`config.mk`:
```
export PLATFORM = asap7
export DESIGN_NAME = serial_adder
export DESIGN_NICKNAME = d
export VERILOG_FILES = /design/src/rtl/serial_adder_pkg.sv /design/src/rtl/serial_adder_fa.sv /design/src/rtl/serial_adder.sv
export SDC_FILE = /design/constraint.sdc
export NUM_CORES = 1
export LEC_CHECK = 0
export ABC_AREA = 1
export BUFFER_PORTS_ARGS = -buffer_cell BUFx2_ASAP7_75t_R
export CORE_ASPECT_RATIO = 1.2
export CORE_MARGIN = 1
export CORE_UTILIZATION = 40
export CORNER = BC
export DETAILED_ROUTE_END_ITERATION = 8
export GPL_TIMING_DRIVEN = 1
export PLACE_DENSITY_LB_ADDON = 0.12
export SLEW_MARGIN = 20
export SYNTH_ARGS = -nofsm -noshare
export SYNTH_HDL_FRONTEND = slang
export SYNTH_SLANG_ARGS = --single-unit
```
`constraint.sdc`:
```
# times in ps, capacitances in fF
create_clock -name clk -period 226 [get_ports clk]
set_input_delay 45.2 -clock clk [delete_from_list [all_inputs] [get_ports clk]]
set_output_delay 45.2 -clock clk [all_outputs]
set_load 2 [all_outputs]
```
`src/rtl/serial_adder_pkg.sv`:
```
// Shared types for the bit-serial adder: FSM encoding and counter sizing.
package serial_adder_pkg;

   typedef enum logic [1:0] {
      ST_IDLE  = 2'd0,
      ST_SHIFT = 2'd1,
      ST_DONE  = 2'd2
   } state_e;

   localparam int DEF_WIDTH = 8;

   function automatic int cnt_width(input int width);
      return $clog2(width);
   endfunction

   localparam int CNT_W = cnt_width(DEF_WIDTH);

endpackage

```
`src/rtl/serial_adder_fa.sv`:
```
// Single-bit full adder cell; purely combinational, zero latency, no flow control.
module serial_adder_fa (
   input  logic a,
   input  logic b,
   input  logic ci,
   output logic s,
   output logic co
);

   assign s  = a ^ b ^ ci;
   assign co = (a & b) | (ci & (a ^ b));

endmodule

```
`src/rtl/serial_adder.sv`:
```
// Bit-serial add/subtract around one FA cell, LSB first; result valid WIDTH cycles after accept.
// Result is held in DONE until out_ready; no new operands are taken until the result is consumed.
module serial_adder
   import serial_adder_pkg::*;
#(
   parameter int WIDTH = 8
) (
   input  logic             clk,
   input  logic             rst_n,
   input  logic             in_valid,
   output logic             in_ready,
   input  logic [WIDTH-1:0] a,
   input  logic [WIDTH-1:0] b,
   input  logic             cin,
   input  logic             sub,
   output logic             out_valid,
   input  logic             out_ready,
   output logic [WIDTH-1:0] sum,
   output logic             cout,
   output logic             ovf
);

   localparam int CW = cnt_width(WIDTH);
   localparam logic [CW-1:0] LAST_BIT = CW'(WIDTH - 1);

   state_e           state_q, state_d;
   logic [WIDTH-1:0] a_sh_q, a_sh_d;
   logic [WIDTH-1:0] b_sh_q, b_sh_d;
   logic [WIDTH-1:0] res_sh_q, res_sh_d;
   logic             c_q, c_d;
   logic [CW-1:0]    cnt_q, cnt_d;
   logic             in_ready_q, in_ready_d;
   logic             out_valid_q, out_valid_d;
   logic [WIDTH-1:0] sum_q, sum_d;
   logic             cout_q, cout_d;
   logic             ovf_q, ovf_d;

   logic fa_s;
   logic fa_c;

   serial_adder_fa u_fa (
      .a  (a_sh_q[0]),
      .b  (b_sh_q[0]),
      .ci (c_q),
      .s  (fa_s),
      .co (fa_c)
   );

   always_comb begin
      state_d     = state_q;
      a_sh_d      = a_sh_q;
      b_sh_d      = b_sh_q;
      res_sh_d    = res_sh_q;
      c_d         = c_q;
      cnt_d       = cnt_q;
      in_ready_d  = in_ready_q;
      out_valid_d = out_valid_q;
      sum_d       = sum_q;
      cout_d      = cout_q;
      ovf_d       = ovf_q;

      case (state_q)
         ST_IDLE: begin
            in_ready_d = 1'b1;
            if (in_valid) begin
               // Subtraction is a + ~b + 1, so the inversion and the +1 happen at load.
               a_sh_d     = a;
               b_sh_d     = sub ? ~b : b;
               c_d        = sub ? 1'b1 : cin;
               cnt_d      = '0;
               res_sh_d   = '0;
               in_ready_d = 1'b0;
               state_d    = ST_SHIFT;
            end
         end
         ST_SHIFT: begin
            res_sh_d = {fa_s, res_sh_q[WIDTH-1:1]};
            a_sh_d   = a_sh_q >> 1;
            b_sh_d   = b_sh_q >> 1;
            c_d      = fa_c;
            cnt_d    = cnt_q + 1'b1;
            if (cnt_q == LAST_BIT) begin
               // c_q is the carry into the MSB, fa_c the carry out of it.
               sum_d       = res_sh_d;
               cout_d      = fa_c;
               ovf_d       = c_q ^ fa_c;
               out_valid_d = 1'b1;
               state_d     = ST_DONE;
            end
         end
         ST_DONE: begin
            if (out_ready) begin
               out_valid_d = 1'b0;
               in_ready_d  = 1'b1;
               state_d     = ST_IDLE;
            end
         end
         default: begin
            out_valid_d = 1'b0;
            in_ready_d  = 1'b1;
            state_d     = ST_IDLE;
         end
      endcase
   end

   always_ff @(posedge clk or negedge rst_n) begin
      if (!rst_n) begin
         state_q     <= ST_IDLE;
         a_sh_q      <= '0;
         b_sh_q      <= '0;
         res_sh_q    <= '0;
         c_q         <= 1'b0;
         cnt_q       <= '0;
         in_ready_q  <= 1'b1;
         out_valid_q <= 1'b0;
         sum_q       <= '0;
         cout_q      <= 1'b0;
         ovf_q       <= 1'b0;
      end else begin
         state_q     <= state_d;
         a_sh_q      <= a_sh_d;
         b_sh_q      <= b_sh_d;
         res_sh_q    <= res_sh_d;
         c_q         <= c_d;
         cnt_q       <= cnt_d;
         in_ready_q  <= in_ready_d;
         out_valid_q <= out_valid_d;
         sum_q       <= sum_d;
         cout_q      <= cout_d;
         ovf_q       <= ovf_d;
      end
   end

   assign in_ready  = in_ready_q;
   assign out_valid = out_valid_q;
   assign sum       = sum_q;
   assign cout      = cout_q;
   assign ovf       = ovf_q;

endmodule

```
`asap7_excerpts/config.mk`:
```
# Some lines of asap7/config.mk
# The design's config.mk overrides what is set with ?=.
export DONT_USE_CELLS          = *x1p*_ASAP7* *xp*_ASAP7*
export DONT_USE_CELLS          += SDF* ICG*
export IO_PLACER_H             ?= M4
export IO_PLACER_V             ?= M5
export PLACE_DENSITY ?= 0.60
export MIN_ROUTING_LAYER       ?= M2
export MIN_CLK_ROUTING_LAYER   ?= M4
export MAX_ROUTING_LAYER       ?= M7
```
`asap7_excerpts/tech.lef`:
```
# Some lines of asap7/lef/asap7_tech_1x_201209.lef
LAYER M1
  TYPE ROUTING ;
  DIRECTION VERTICAL ;
  PITCH 0.036 ;
  WIDTH 0.018 ;
END M1
LAYER M2
  TYPE ROUTING ;
  DIRECTION HORIZONTAL ;
  WIDTH 0.018 ;
  PITCH 0.045 0.036 ;
END M2
LAYER M3
  TYPE ROUTING ;
  DIRECTION VERTICAL ;
  PITCH 0.036 ;
  WIDTH 0.018 ;
END M3
LAYER M4
  TYPE ROUTING ;
  DIRECTION HORIZONTAL ;
  PITCH 0.048 ;
  WIDTH 0.024 ;
END M4
LAYER M5
  TYPE ROUTING ;
  DIRECTION VERTICAL ;
  PITCH 0.048 ;
  WIDTH 0.024 ;
END M5
LAYER M6
  TYPE ROUTING ;
  DIRECTION HORIZONTAL ;
  PITCH 0.064 ;
  WIDTH 0.032 ;
END M6
LAYER M7
  TYPE ROUTING ;
  DIRECTION VERTICAL ;
  PITCH 0.064 ;
  WIDTH 0.032 ;
  TYPE ROUTING ;
  DIRECTION VERTICAL ;
END M7
# Some lines of asap7/lef/asap7sc7p5t_28_R_1x_220121a.lef
SITE asap7sc7p5t
  CLASS CORE ;
  SIZE 0.054 BY 0.270 ;
END asap7sc7p5t
```
`asap7_excerpts/setRC.tcl`:
```
# Some lines of asap7/setRC.tcl
# Resistance in kohm and capacitance in fF, per um of wire. Final timing uses extracted values instead.
set_layer_rc -layer M2 -resistance 4.62311E-02 -capacitance 1.84542E-01
set_layer_rc -layer M3 -resistance 3.63251E-02 -capacitance 1.53955E-01
set_layer_rc -layer M4 -resistance 2.03083E-02 -capacitance 1.89434E-01
set_layer_rc -layer M5 -resistance 1.93005E-02 -capacitance 1.71593E-01
set_layer_rc -layer M6 -resistance 1.18619E-02 -capacitance 1.76146E-01
set_layer_rc -layer M7 -resistance 1.25311E-02 -capacitance 1.47030E-01
set_wire_rc -signal -resistance 3.23151E-02 -capacitance 1.73323E-01
set_wire_rc -clock -resistance 5.13971E-02 -capacitance 1.44549E-01
```
`asap7_excerpts/cells.lib`:
```
/* An excerpt, not the whole library; the values are those that the flow read. It holds, for a
   selection of cell families, the type with the most total area after synthesis (run 1). It also
   covers part of the worst setup path after synthesis (run 1). Some of that path's arcs have their
   delay table, in full. Of an arc's conditions, only those that set its delay on the path are kept.
   Units and nominal conditions, the same in each file, are given once. Other cells, attributes and
   tables are omitted. */
/* asap7/lib/NLDM/asap7sc7p5t_INVBUF_RVT_FF_nldm_220122.lib.gz */
library (asap7sc7p5t_INVBUF_RVT_FF_nldm_211120) {
  delay_model : table_lookup;
  capacitive_load_unit (1,ff);
  leakage_power_unit : "1pW";
  time_unit : "1ps";
  voltage_unit : "1V";
  input_threshold_pct_fall : 50;
  input_threshold_pct_rise : 50;
  nom_temperature : 0;
  nom_voltage : 0.77;
  output_threshold_pct_fall : 50;
  output_threshold_pct_rise : 50;
  slew_lower_threshold_pct_fall : 10;
  slew_lower_threshold_pct_rise : 10;
  slew_upper_threshold_pct_fall : 90;
  slew_upper_threshold_pct_rise : 90;
  operating_conditions (PVT_0P77V_0C) {
    process : 1;
    temperature : 0;
    voltage : 0.77;
  }
  lu_table_template (delay_template_7x7_x1) {
    variable_1 : input_net_transition;
    variable_2 : total_output_net_capacitance;
  }
  cell (INVx1_ASAP7_75t_R) {
    area : 0.04374;
    leakage_power () {
      value : 32.6162;
    }
    pin (Y) {
      direction : output;
      function : "!A";
      timing () {
        related_pin : "A";
        timing_sense : negative_unate;
        timing_type : combinational;
        cell_rise (delay_template_7x7_x1) {
          index_1 ("5, 10, 20, 40, 80, 160, 320");
          index_2 ("0.72, 1.44, 2.88, 5.76, 11.52, 23.04, 46.08");
          values ( \
            "5.14806, 7.10554, 10.9386, 18.4988, 33.611, 63.8098, 124.057", \
            "6.61307, 8.77241, 12.5882, 20.1878, 35.2695, 65.3812, 125.717", \
            "8.68634, 11.5546, 16.0743, 23.6779, 38.7117, 68.7532, 129.057", \
            "11.5826, 15.3862, 21.4407, 30.6086, 45.8807, 76.0423, 136.01", \
            "15.5679, 20.7902, 28.861, 41.2033, 59.6935, 89.9615, 149.886", \
            "21.3729, 28.3053, 39.0587, 55.8996, 80.5968, 117.616, 178.899", \
            "30.1036, 39.2435, 53.6985, 75.924, 109.691, 159.007, 233.942" \
          );
        }
      }
    }
    pin (A) {
      direction : input;
      capacitance : 0.683716;
    }
  }
}
/* asap7/lib/NLDM/asap7sc7p5t_OA_RVT_FF_nldm_211120.lib.gz */
library (asap7sc7p5t_OA_RVT_FF_nldm_211120) {
  cell (OAI21x1_ASAP7_75t_R) {
    area : 0.11664;
    leakage_power () {
      value : 91.5746;
    }
    pin (Y) {
      direction : output;
      function : "(!A1 * !A2) + (!B)";
    }
    pin (A1) {
      direction : input;
      capacitance : 1.23921;
    }
    pin (A2) {
      direction : input;
      capacitance : 1.07892;
    }
    pin (B) {
      direction : input;
      capacitance : 1.37889;
    }
  }
}
/* asap7/lib/NLDM/asap7sc7p5t_SIMPLE_RVT_FF_nldm_211120.lib.gz */
library (asap7sc7p5t_SIMPLE_RVT_FF_nldm_250407) {
  lu_table_template (delay_template_7x7) {
    variable_1 : input_net_transition;
    variable_2 : total_output_net_capacitance;
  }
  cell (FAx1_ASAP7_75t_R) {
    area : 0.20412;
    pin (CON) {
      direction : output;
      function : "(!A * !B) + (!A * !CI) + (!B * !CI)";
      timing () {
        related_pin : "A";
        timing_sense : negative_unate;
        timing_type : combinational;
        when : "(B * !CI)";
        cell_rise (delay_template_7x7) {
          index_1 ("5, 10, 20, 40, 80, 160, 320");
          index_2 ("0.72, 1.44, 2.88, 5.76, 11.52, 23.04, 46.08");
          values ( \
            "14.0461, 17.826, 25.3027, 40.1653, 69.8588, 129.158, 247.807", \
            "15.4004, 19.193, 26.6919, 41.5799, 71.2777, 130.575, 249.227", \
            "17.8778, 21.6702, 29.188, 44.1122, 73.8166, 133.172, 251.794", \
            "21.6388, 25.9933, 33.9715, 48.9465, 78.7115, 138.073, 256.703", \
            "27.0701, 32.2789, 41.6533, 58.1938, 88.3049, 147.743, 266.43", \
            "34.8214, 41.4563, 52.8938, 72.6557, 106.498, 167.01, 285.841", \
            "46.884, 55.0603, 69.4359, 94.0629, 134.407, 203.157, 324.664" \
          );
        }
      }
    }
    pin (SN) {
      direction : output;
      function : "(A * B * !CI) + (A * !B * CI) + (!A * B * CI) + (!A * !B * !CI)";
    }
    pin (A) {
      direction : input;
      capacitance : 2.04328;
    }
    pin (B) {
      direction : input;
      capacitance : 2.24198;
    }
    pin (CI) {
      direction : input;
      capacitance : 1.65129;
    }
  }
  cell (NAND2x1_ASAP7_75t_R) {
    area : 0.08748;
    cell_leakage_power : 73.0228;
    leakage_power () {
      value : 73.0228;
    }
    pin (Y) {
      direction : output;
      function : "(!A) + (!B)";
    }
    pin (A) {
      direction : input;
      capacitance : 1.07898;
    }
    pin (B) {
      direction : input;
      capacitance : 1.08055;
    }
  }
  cell (NOR3x1_ASAP7_75t_R) {
    area : 0.16038;
    cell_leakage_power : 48.4867;
    leakage_power () {
      value : 48.4867;
    }
    pin (Y) {
      direction : output;
      function : "(!A * !B * !C)";
    }
    pin (A) {
      direction : input;
      capacitance : 1.43523;
    }
    pin (B) {
      direction : input;
      capacitance : 1.39649;
    }
    pin (C) {
      direction : input;
      capacitance : 1.3572;
    }
  }
}
/* asap7/lib/NLDM/asap7sc7p5t_SEQ_RVT_FF_nldm_220123.lib */
library (asap7sc7p5t_SEQ_RVT_FF_nldm_220123) {
  lu_table_template (delay_template_7x7) {
    variable_1 : input_net_transition;
    variable_2 : total_output_net_capacitance;
  }
  cell (DFFASRHQNx1_ASAP7_75t_R) {
    area : 0.37908;
    leakage_power () {
      value : 190.671;
    }
    pin (QN) {
      direction : output;
      function : "IQN";
      timing () {
        related_pin : "CLK";
        timing_sense : non_unate;
        timing_type : rising_edge;
        cell_rise (delay_template_7x7) {
          index_1 ("5, 10, 20, 40, 80, 160, 320");
          index_2 ("0.72, 1.44, 2.88, 5.76, 11.52, 23.04, 46.08");
          values ( \
            "36.9439, 40.4758, 46.3054, 55.9834, 72.4464, 103.23, 163.707", \
            "38.459, 42.001, 47.8334, 57.5094, 74.0094, 104.727, 165.441", \
            "41.1668, 44.7092, 50.5411, 60.2201, 76.7139, 107.432, 168.159", \
            "45.1073, 48.6359, 54.4694, 64.1477, 80.6348, 111.372, 172.001", \
            "50.24, 53.786, 59.6159, 69.2883, 85.7843, 116.456, 177.253", \
            "56.9003, 60.432, 66.263, 75.9417, 92.3965, 123.158, 183.723", \
            "64.9872, 68.507, 74.3301, 83.9773, 100.474, 131.281, 191.669" \
          );
        }
      }
    }
    pin (CLK) {
      direction : input;
      capacitance : 0.503152;
    }
    pin (D) {
      direction : input;
      capacitance : 0.623429;
    }
    pin (RESETN) {
      direction : input;
      capacitance : 0.802909;
    }
    pin (SETN) {
      direction : input;
      capacitance : 1.16446;
    }
    ff (IQN,IQNN) {
      clear : "!SETN";
      clocked_on : "CLK";
      next_state : "!D";
      preset : "!RESETN";
    }
  }
}
```
The excerpt's cells in the synthesized netlist (run 1) --
Cells by type:
- DFFASRHQNx1 | count 41, area 15.542 µm²
- NAND2x1 | count 43, area 3.762 µm²
- OAI21x1 | count 28, area 3.266 µm²
- INVx1 | count 42, area 1.837 µm²
- NOR3x1 | count 11, area 1.764 µm²
- FAx1 | count 1, area 0.204 µm²
- other types (17) | count 86, area 9.973 µm²
- total | count 252, area 36.348 µm²

Worst setup path after synthesis (run 1), arc by arc --
OpenSTA, ideal clock, no wires.
Launch: kind reg-to-reg, launch clock arrival 0.0 ps
Arc by arc:
- DFFASRHQNx1 | arc CLK -> QN, edge in and out rise -> rise, input transition 0.0 ps, fanout 2, output load 1.60 fF, arc delay 39.6 ps
- INVx1 | arc A -> Y, edge in and out rise -> fall, input transition 19.4 ps, fanout 2, output load 3.27 fF, arc delay 15.1 ps
- FAx1 | arc A -> CON, edge in and out fall -> rise, input transition 19.8 ps, fanout 3, output load 2.84 fF, arc delay 29.0 ps
- FAx1 | arc CON -> SN, edge in and out rise -> fall, input transition 48.0 ps, fanout 2, output load 1.79 fF, arc delay 20.4 ps
- INVx1 | arc A -> Y, edge in and out fall -> rise, input transition 34.5 ps, fanout 1, output load 1.38 fF, arc delay 14.0 ps
- NAND3x1 | arc B -> Y, edge in and out rise -> fall, input transition 17.0 ps, fanout 1, output load 1.08 fF, arc delay 9.1 ps
- NAND2x1 | arc B -> Y, edge in and out fall -> rise, input transition 14.5 ps, fanout 1, output load 0.62 fF, arc delay 8.5 ps
End of the path: arrival time 135.7 ps, data required time 211.0 ps, setup slack 75.2 ps

==> flow_metrics.env, run 1 <==
export IMPL_status="finished clean"
export IMPL_grt_setup_unrepaired="false"
export IMPL_timing_final_setup_violations=0
export IMPL_finClkSkew_ps=3.832
export IMPL_maxCapViolations=0
export IMPL_postRouteAntennaNets=0
export IMPL_hold_viol_final=0
export IMPL_fin_tns_setup_ps=0
export IMPL_synth_largest_area_cell="DFFASRHQNx1"
export IMPL_core_region_area_um2=88.65
export IMPL_ys_warnings_count=1
export IMPL_fillerInstances=484
export IMPL_core_rowCount=38
export IMPL_floorplan_io_pins=34
export IMPL_die_area_um2=133.2
export IMPL_cell_chain_critical_path="BUFx3 -> NAND2x1 -> NOR2x1 -> INVx1 -> NAND2x1"
export IMPL_dp_hpwl_um=463.2
export IMPL_startpoint_type="flip-flop"
export IMPL_synthDominantCellAreaShare_pct=42.76
export IMPL_vdd_drop_max_mv=7.448
export IMPL_synthDistinctLibCells=23
export IMPL_power_static_leakage_nw=19.68
export IMPL_final_period_minus_worst_setup_slack_ps=177.3
export IMPL_synthesis_instances=252
export IMPL_grt_use_total_pct=6.007
export IMPL_cts_tree="done"
export IMPL_path_class="flip-flop to flip-flop"
export IMPL_clock_sink_count=41
export IMPL_cpMaxStageDelayCell="DFFASRHQNx1"
export IMPL_worst_hold_slack_ps=12.95
export IMPL_synthTopCellsByArea="DFFASRHQNx1 43%, NAND2x1 10%, OAI21x1 9.0%"
export IMPL_timing_critical_path_arrival_ps=206
export IMPL_synth_ff_latch_count=41
export IMPL_async_reset_ff_share_pct=100.0
export IMPL_clock_tree_htree_level_count=2
export IMPL_fin_cells=406
export IMPL_worstSetupStartpoint="state_q[0]"
export IMPL_crit_path_max_fanout=10
export IMPL_overflow=0
export IMPL_critical_path_endpoint_type="flip-flop"
export IMPL_worst_path_dominant_cell_family="flip-flops"
export IMPL_worst_endpoint_required_ps=255
export IMPL_drt_total_wl_um=590
export IMPL_crit_path_max_incr_delay_ps=66
export IMPL_drtIter0Drc=59
export IMPL_ctsLongestPathBuffers=2
export IMPL_dr_wl_m3_um=306
export IMPL_m4_length_um=39
export IMPL_num_vias=2180
export IMPL_worst_r2r_startpoint="state_q[0]"
export IMPL_worstHoldPathType="primary input to flip-flop"
export IMPL_synth_cell_area_um2=36.35
export IMPL_worst_slew_pin_transition_ps=110.1
export IMPL_startpoint_of_the_worst_hold_path="a[7]"
export IMPL_placement_cell_area_um2=42.28
export IMPL_routedLengthm2_um=228
export IMPL_routedWlPerCell_um=1.453
export IMPL_grt_pass1_wl_um=1007
export IMPL_synth_seq_area_share_pct=42.76
export IMPL_via_count_of_the_first_global_routing_pass=2168
export IMPL_final_weighted_congestion_in_routability_driven_placement=0.5142
export IMPL_power_density_cell_area_mw_per_mm2=36230
export IMPL_timing_max_slew_rel_slack_pct=65.58
export IMPL_die_w_um=10.70
export IMPL_yosys_most_used_dff="DFFASRHQNx1"
export IMPL_drive_above_1_share_pct=23.03
export IMPL_number_of_antenna_cells_inserted=0
export IMPL_synthesis_area_per_instance_um2=0.1442
export IMPL_post_place_ws_ps=49.88
export IMPL_fmax_ghz=5.639
export IMPL_synth_commonest_cells="43 x NAND2x1, 42 x INVx1, 41 x DFFASRHQNx1, 28 x OAI21x1, 16 x NOR2x1"
export IMPL_vias_per_cell=5.369
export IMPL_flow_area_growth_from_synthesis_pct=18.93
export IMPL_route_detailed_drc=0
export IMPL_setup_fix_buffers_added_after_clock_tree_synthesis=0
export IMPL_port_buffers=33
export IMPL_dr_pass1_iters=3
export IMPL_nets=352
export IMPL_post_cts_resize_count=0
export IMPL_design_area_um2=43.23
export IMPL_initial_core_utilization_pct=41.00
export IMPL_postCtsHoldBufs=0
export IMPL_worst_path_most_repeated_cell="NAND2x1"
export IMPL_synthMostInstantiatedCell="NAND2x1"
export IMPL_final_period_utilization_pct=78.46
export IMPL_maximum_number_of_pins_on_one_net_before_global_route_repair=31
export IMPL_post_place_cells=398
export IMPL_master_cell_of_the_clock_root_buffer="BUFx2"
export IMPL_worst_skew_pair_late_latency_ps=40
export IMPL_worst_slack_ps=48.67
export IMPL_final_max_slew_viol_count=0
export IMPL_worstPathBufferInverterCount=2
export IMPL_cts_inserted_buffers=5
export IMPL_clk_transition_reported_paths_ps=27
export IMPL_dieHeight_um=12.44
## stage by stage
step / utilization, % / total power, mW
3_3_place_gp: 47.70 / 1.395
2_1_floorplan: - / 1.291
5_1_grt: 48.77 / 1.636
3_5_place_dp: 47.70 / 1.397
4_1_cts: 48.77 / 1.583
6_report: 48.77 / 1.566
## final cells by class
cell class / count / area [um2] / share of cell area, %
flip-flops and latches: 41 / 15.54 / 35.95
well taps: 76 / 2.216 / 5.126
clock buffers: 8 / 0.9477 / 2.192
inverters: 45 / 2.012 / 4.654
multi-input cells: 149 / 17.12 / 39.60
tie cells: 41 / 1.793 / 4.148
repair buffers: 46 / 3.601 / 8.331
## state kept, by name, indices dropped and copies added, names as in the netlist
signal,flops
b_sh_q,8
out_valid,1
res_sh_q,7
c_q,1
cout,1
a_sh_q,8
in_ready,1
sum,8
ovf,1
state_q,2
cnt_q,3
## worst register-to-register path, stage delays in order (launching register included)
cell and delay, ps:
DFFASRHQNx1 66, BUFx3 33, NAND2x1 11, NOR2x1 21
INVx1 21, NAND2x1 14
## worst paths after layout
check / to / slack [ps] / depth (start not counted)
worst min-delay path: a_sh_q[7] / 13 / 3
worst max register to register: state_q[0] / 49 / 5
worst min register to register: res_sh_q[1] / 39 / 1
worst max-delay path: state_q[0] / 49 / 5
max in group asynchronous: res_sh_q[2] / 146 / 2
min in group asynchronous: sum[0] / 17 / 1
## layer usage
metal / share of wire [%] / up-vias / global-route usage (%)
M2: 39 / 1203 / 12.79
M7: 0 / - / 0
M5: 2.5 / 0 / 1.468
M3: 52 / 75 / 12.86
M6: 0 / 0 / 0
M4: 6.6 / 17 / 2.080
M1: - / 885 / -
## report_power, final
group | internal, mW | switching (mW)
clock network | 0.0996 | 0.0895
logic | 0.326 | 0.515
registers | 0.431 | 0.105
## placed cells by master (no fill, tap or decap), types with 2 or more instances in the layout
cell type	netlist	routed
XNOR2x2	2	2
BUFx2	4	38
TIEHIx1	1	41
NAND3x1	10	10
INVx1	42	42
BUFx3	8	12
OAI21x1	28	28
NAND2x1	43	43
AND2x2	2	2
NOR2x1	16	16
BUFx8	0	2
NOR3x1	11	11
AOI21x1	10	10
OAI22x1	10	10
DFFASRHQNx1	41	41
OR2x2	6	6
XOR2x2	8	8
INVx2	3	3
## kinds of logic (layout without fill, tap and decap cells)
family                   after synthesis  after routing  synth area share, %
AND/OR/NAND/NOR                       89             89                25.63
buffers and inverters                 61             99                10.03
AO/OA/AOI/OAI                         49             49                16.49
flip-flops                            41             41                42.76
XOR/XNOR                              10             10                4.412
adder cells (fa/ha/maj)                1              1               0.5616
other                                  1             41               0.1203
(Power assumes the default switching activity.)
==> run 2, diff against run 1 <==
==> constraint.sdc (replaced) <==
# times in ps, capacitances in fF
create_clock -name clk -period 154 [get_ports clk]
set_input_delay 30.8 -clock clk [delete_from_list [all_inputs] [get_ports clk]]
set_output_delay 30.8 -clock clk [all_outputs]
set_load 2 [all_outputs]
==> run 2 against run 1 <==
Die area stayed put. Maximum frequency is 18% higher. Non-clock buffer count is 16 higher. Largest cell class unchanged. Register-to-register slack worse by 45 ps. Worst setup slack worse by 45 ps. Power is 50% higher. Sequential cell count stayed put.
==> flow_metrics.env, run 2 (synthesized netlist as in run 1, its figures left out) <==
export IMPL_combinationalPowerShare_pct=58.2
export IMPL_status="finished clean"
export IMPL_fmax_ghz=6.656
export IMPL_timing_critical_path_arrival_ps=179
export IMPL_die_w_um=10.70
export IMPL_postRouteAntennaNets=0
export IMPL_power_switching_mw=1.066
export IMPL_timing_max_slew_rel_slack_pct=79.00
export IMPL_die_area_um2=133.2
export IMPL_drt_total_wl_um=593
export IMPL_worstHoldPathType="primary input to asynchronous set/reset pin"
export IMPL_timing_final_setup_violations=0
export IMPL_flow_area_growth_from_synthesis_pct=23.14
export IMPL_dr_pass1_iters=3
export IMPL_worst_slew_pin_transition_ps=67.21
export IMPL_dieHeight_um=12.44
export IMPL_nets=368
export IMPL_mostFrequentLayoutCell="NAND2x1"
export IMPL_vdd_drop_max_mv=10.45
export IMPL_port_buffers=33
export IMPL_post_place_ws_ps=5.847
export IMPL_grt_pass1_wl_um=1034
export IMPL_hold_viol_final=0
export IMPL_fin_total_pwr_mw=2.356
export IMPL_floorplan_io_pins=34
export IMPL_vias_per_cell=5.382
export IMPL_ctsLongestPathBuffers=2
export IMPL_routedWlPerCell_um=1.405
export IMPL_power_density_cell_area_mw_per_mm2=52630
export IMPL_clk_transition_reported_paths_ps=27
export IMPL_clock_sink_count=41
export IMPL_route_detailed_drc=0
export IMPL_num_vias=2271
export IMPL_post_place_cells=411
export IMPL_final_weighted_congestion_in_routability_driven_placement=0.5092
export IMPL_fin_cells=422
export IMPL_worst_skew_pair_late_latency_ps=39
export IMPL_final_max_slew_viol_count=0
export IMPL_design_area_um2=44.76
export IMPL_final_period_minus_worst_setup_slack_ps=150.2
export IMPL_initial_core_utilization_pct=41.00
export IMPL_overflow=0
export IMPL_cts_inserted_buffers=5
export IMPL_number_of_antenna_cells_inserted=0
export IMPL_worst_endpoint_required_ps=183
export IMPL_master_cell_of_the_clock_root_buffer="BUFx2"
export IMPL_final_cell_mix="43 x NAND2x1, 41 x INVx1, 41 x DFFASRHQNx1, 41 x TIEHIx1, 41 x BUFx2"
export IMPL_dp_hpwl_um=455
export IMPL_utilization_pct=50.49
export IMPL_power_static_leakage_nw=21.34
export IMPL_drive_above_1_share_pct=26.88
export IMPL_startpoint_type="flip-flop"
export IMPL_grt_setup_unrepaired="true"
export IMPL_power_switching_fraction_pct=45.26
export IMPL_finClkSkew_ps=2.893
export IMPL_clock_power_share_pct=9.2
export IMPL_clock_tree_htree_level_count=2
export IMPL_cts_tree="done"
export IMPL_path_class="flip-flop to flip-flop"
export IMPL_grt_use_total_pct=6.102
export IMPL_worst_slack_ps=3.761
export IMPL_crit_path_max_fanout=13
export IMPL_internal_power_component_mw=1.289
export IMPL_via_count_of_the_first_global_routing_pass=2269
export IMPL_maximum_number_of_pins_on_one_net_before_global_route_repair=25
export IMPL_final_period_utilization_pct=97.56
export IMPL_power_frac_seq_pct=32.6
export IMPL_placement_cell_area_um2=43.83
export IMPL_drtIter0Drc=38
export IMPL_critical_path_endpoint_type="flip-flop"
export IMPL_core_region_area_um2=88.65
export IMPL_core_rowCount=38
export IMPL_maxCapViolations=0
run 2: power groups by stage:
stage	sequential, mW	clock [mW]	combinational [mW]
3_3_place_gp	0.781	0	1.37
4_1_cts	0.769	0.224	1.38
5_1_grt	0.781	0.236	1.44
3_5_place_dp	0.781	0	1.38
6_report	0.767	0.218	1.37
2_1_floorplan	0.764	0	1.13
run 2: cell type report:
cell class                      count  area, um2
Fill cell                         489      43.89
Multi-Input combinational cell    149      17.12
Sequential cell                    41      15.54
Timing Repair Buffer               62      5.380
Tap cell                           76      2.216
Inverter                           45      2.027
Tie cell                           41      1.793
Clock buffer                        7     0.6124
Clock inverter                      1    0.07290
run 2: critical path, stage by stage (launching register included):
cell	delay, ps
DFFASRHQNx1	52
INVx2	16
AOI21x1	17
BUFx6f	21
OR2x2	21
NAND2x1	9
run 2: layer usage:
| metal | global-route usage [%] | wire [um] | vias up |
|---|---|---|---|
| M1 | - | - | 917 |
| M2 | 13.13 | 233 | 1261 |
| M3 | 12.81 | 304 | 76 |
| M4 | 2.080 | 37 | 17 |
| M5 | 1.723 | 18 | 0 |
| M6 | 0 | 0 | 0 |
| M7 | 0 | 0 | - |
run 2: metrics by stage:
stage,hold WS [ps],TNS [ps]
global route,5.392,-2.114
finish,6.668,0
CTS,6.307,0
detailed placement,38.08,0
floorplan,5.008,0
global placement,38.05,0
run 2: path summary, 6_finish.rpt:
path / startpoint / end / slack, ps / depth (start not counted)
worst max-delay path: state_q[1] / a_sh_q[1] / 4 / 5
worst min-delay path: rst_n / out_valid / 7 / 2
worst max register to register: state_q[1] / a_sh_q[1] / 4 / 5
worst min register to register: res_sh_q[1] / res_sh_q[1] / 38 / 1
max in group asynchronous: rst_n / res_sh_q[1] / 98 / 3
min in group clk: b[7] / b_sh_q[7] / 9 / 3
run 2: timing repair:
item | CTS | global route
hold endpoints to repair | 17 | 0
endpoints found under the setup margin | 0 | 7
gates resized for setup | 0 | 1
hold buffers | 2 | 0
setup buffers | 0 | 1
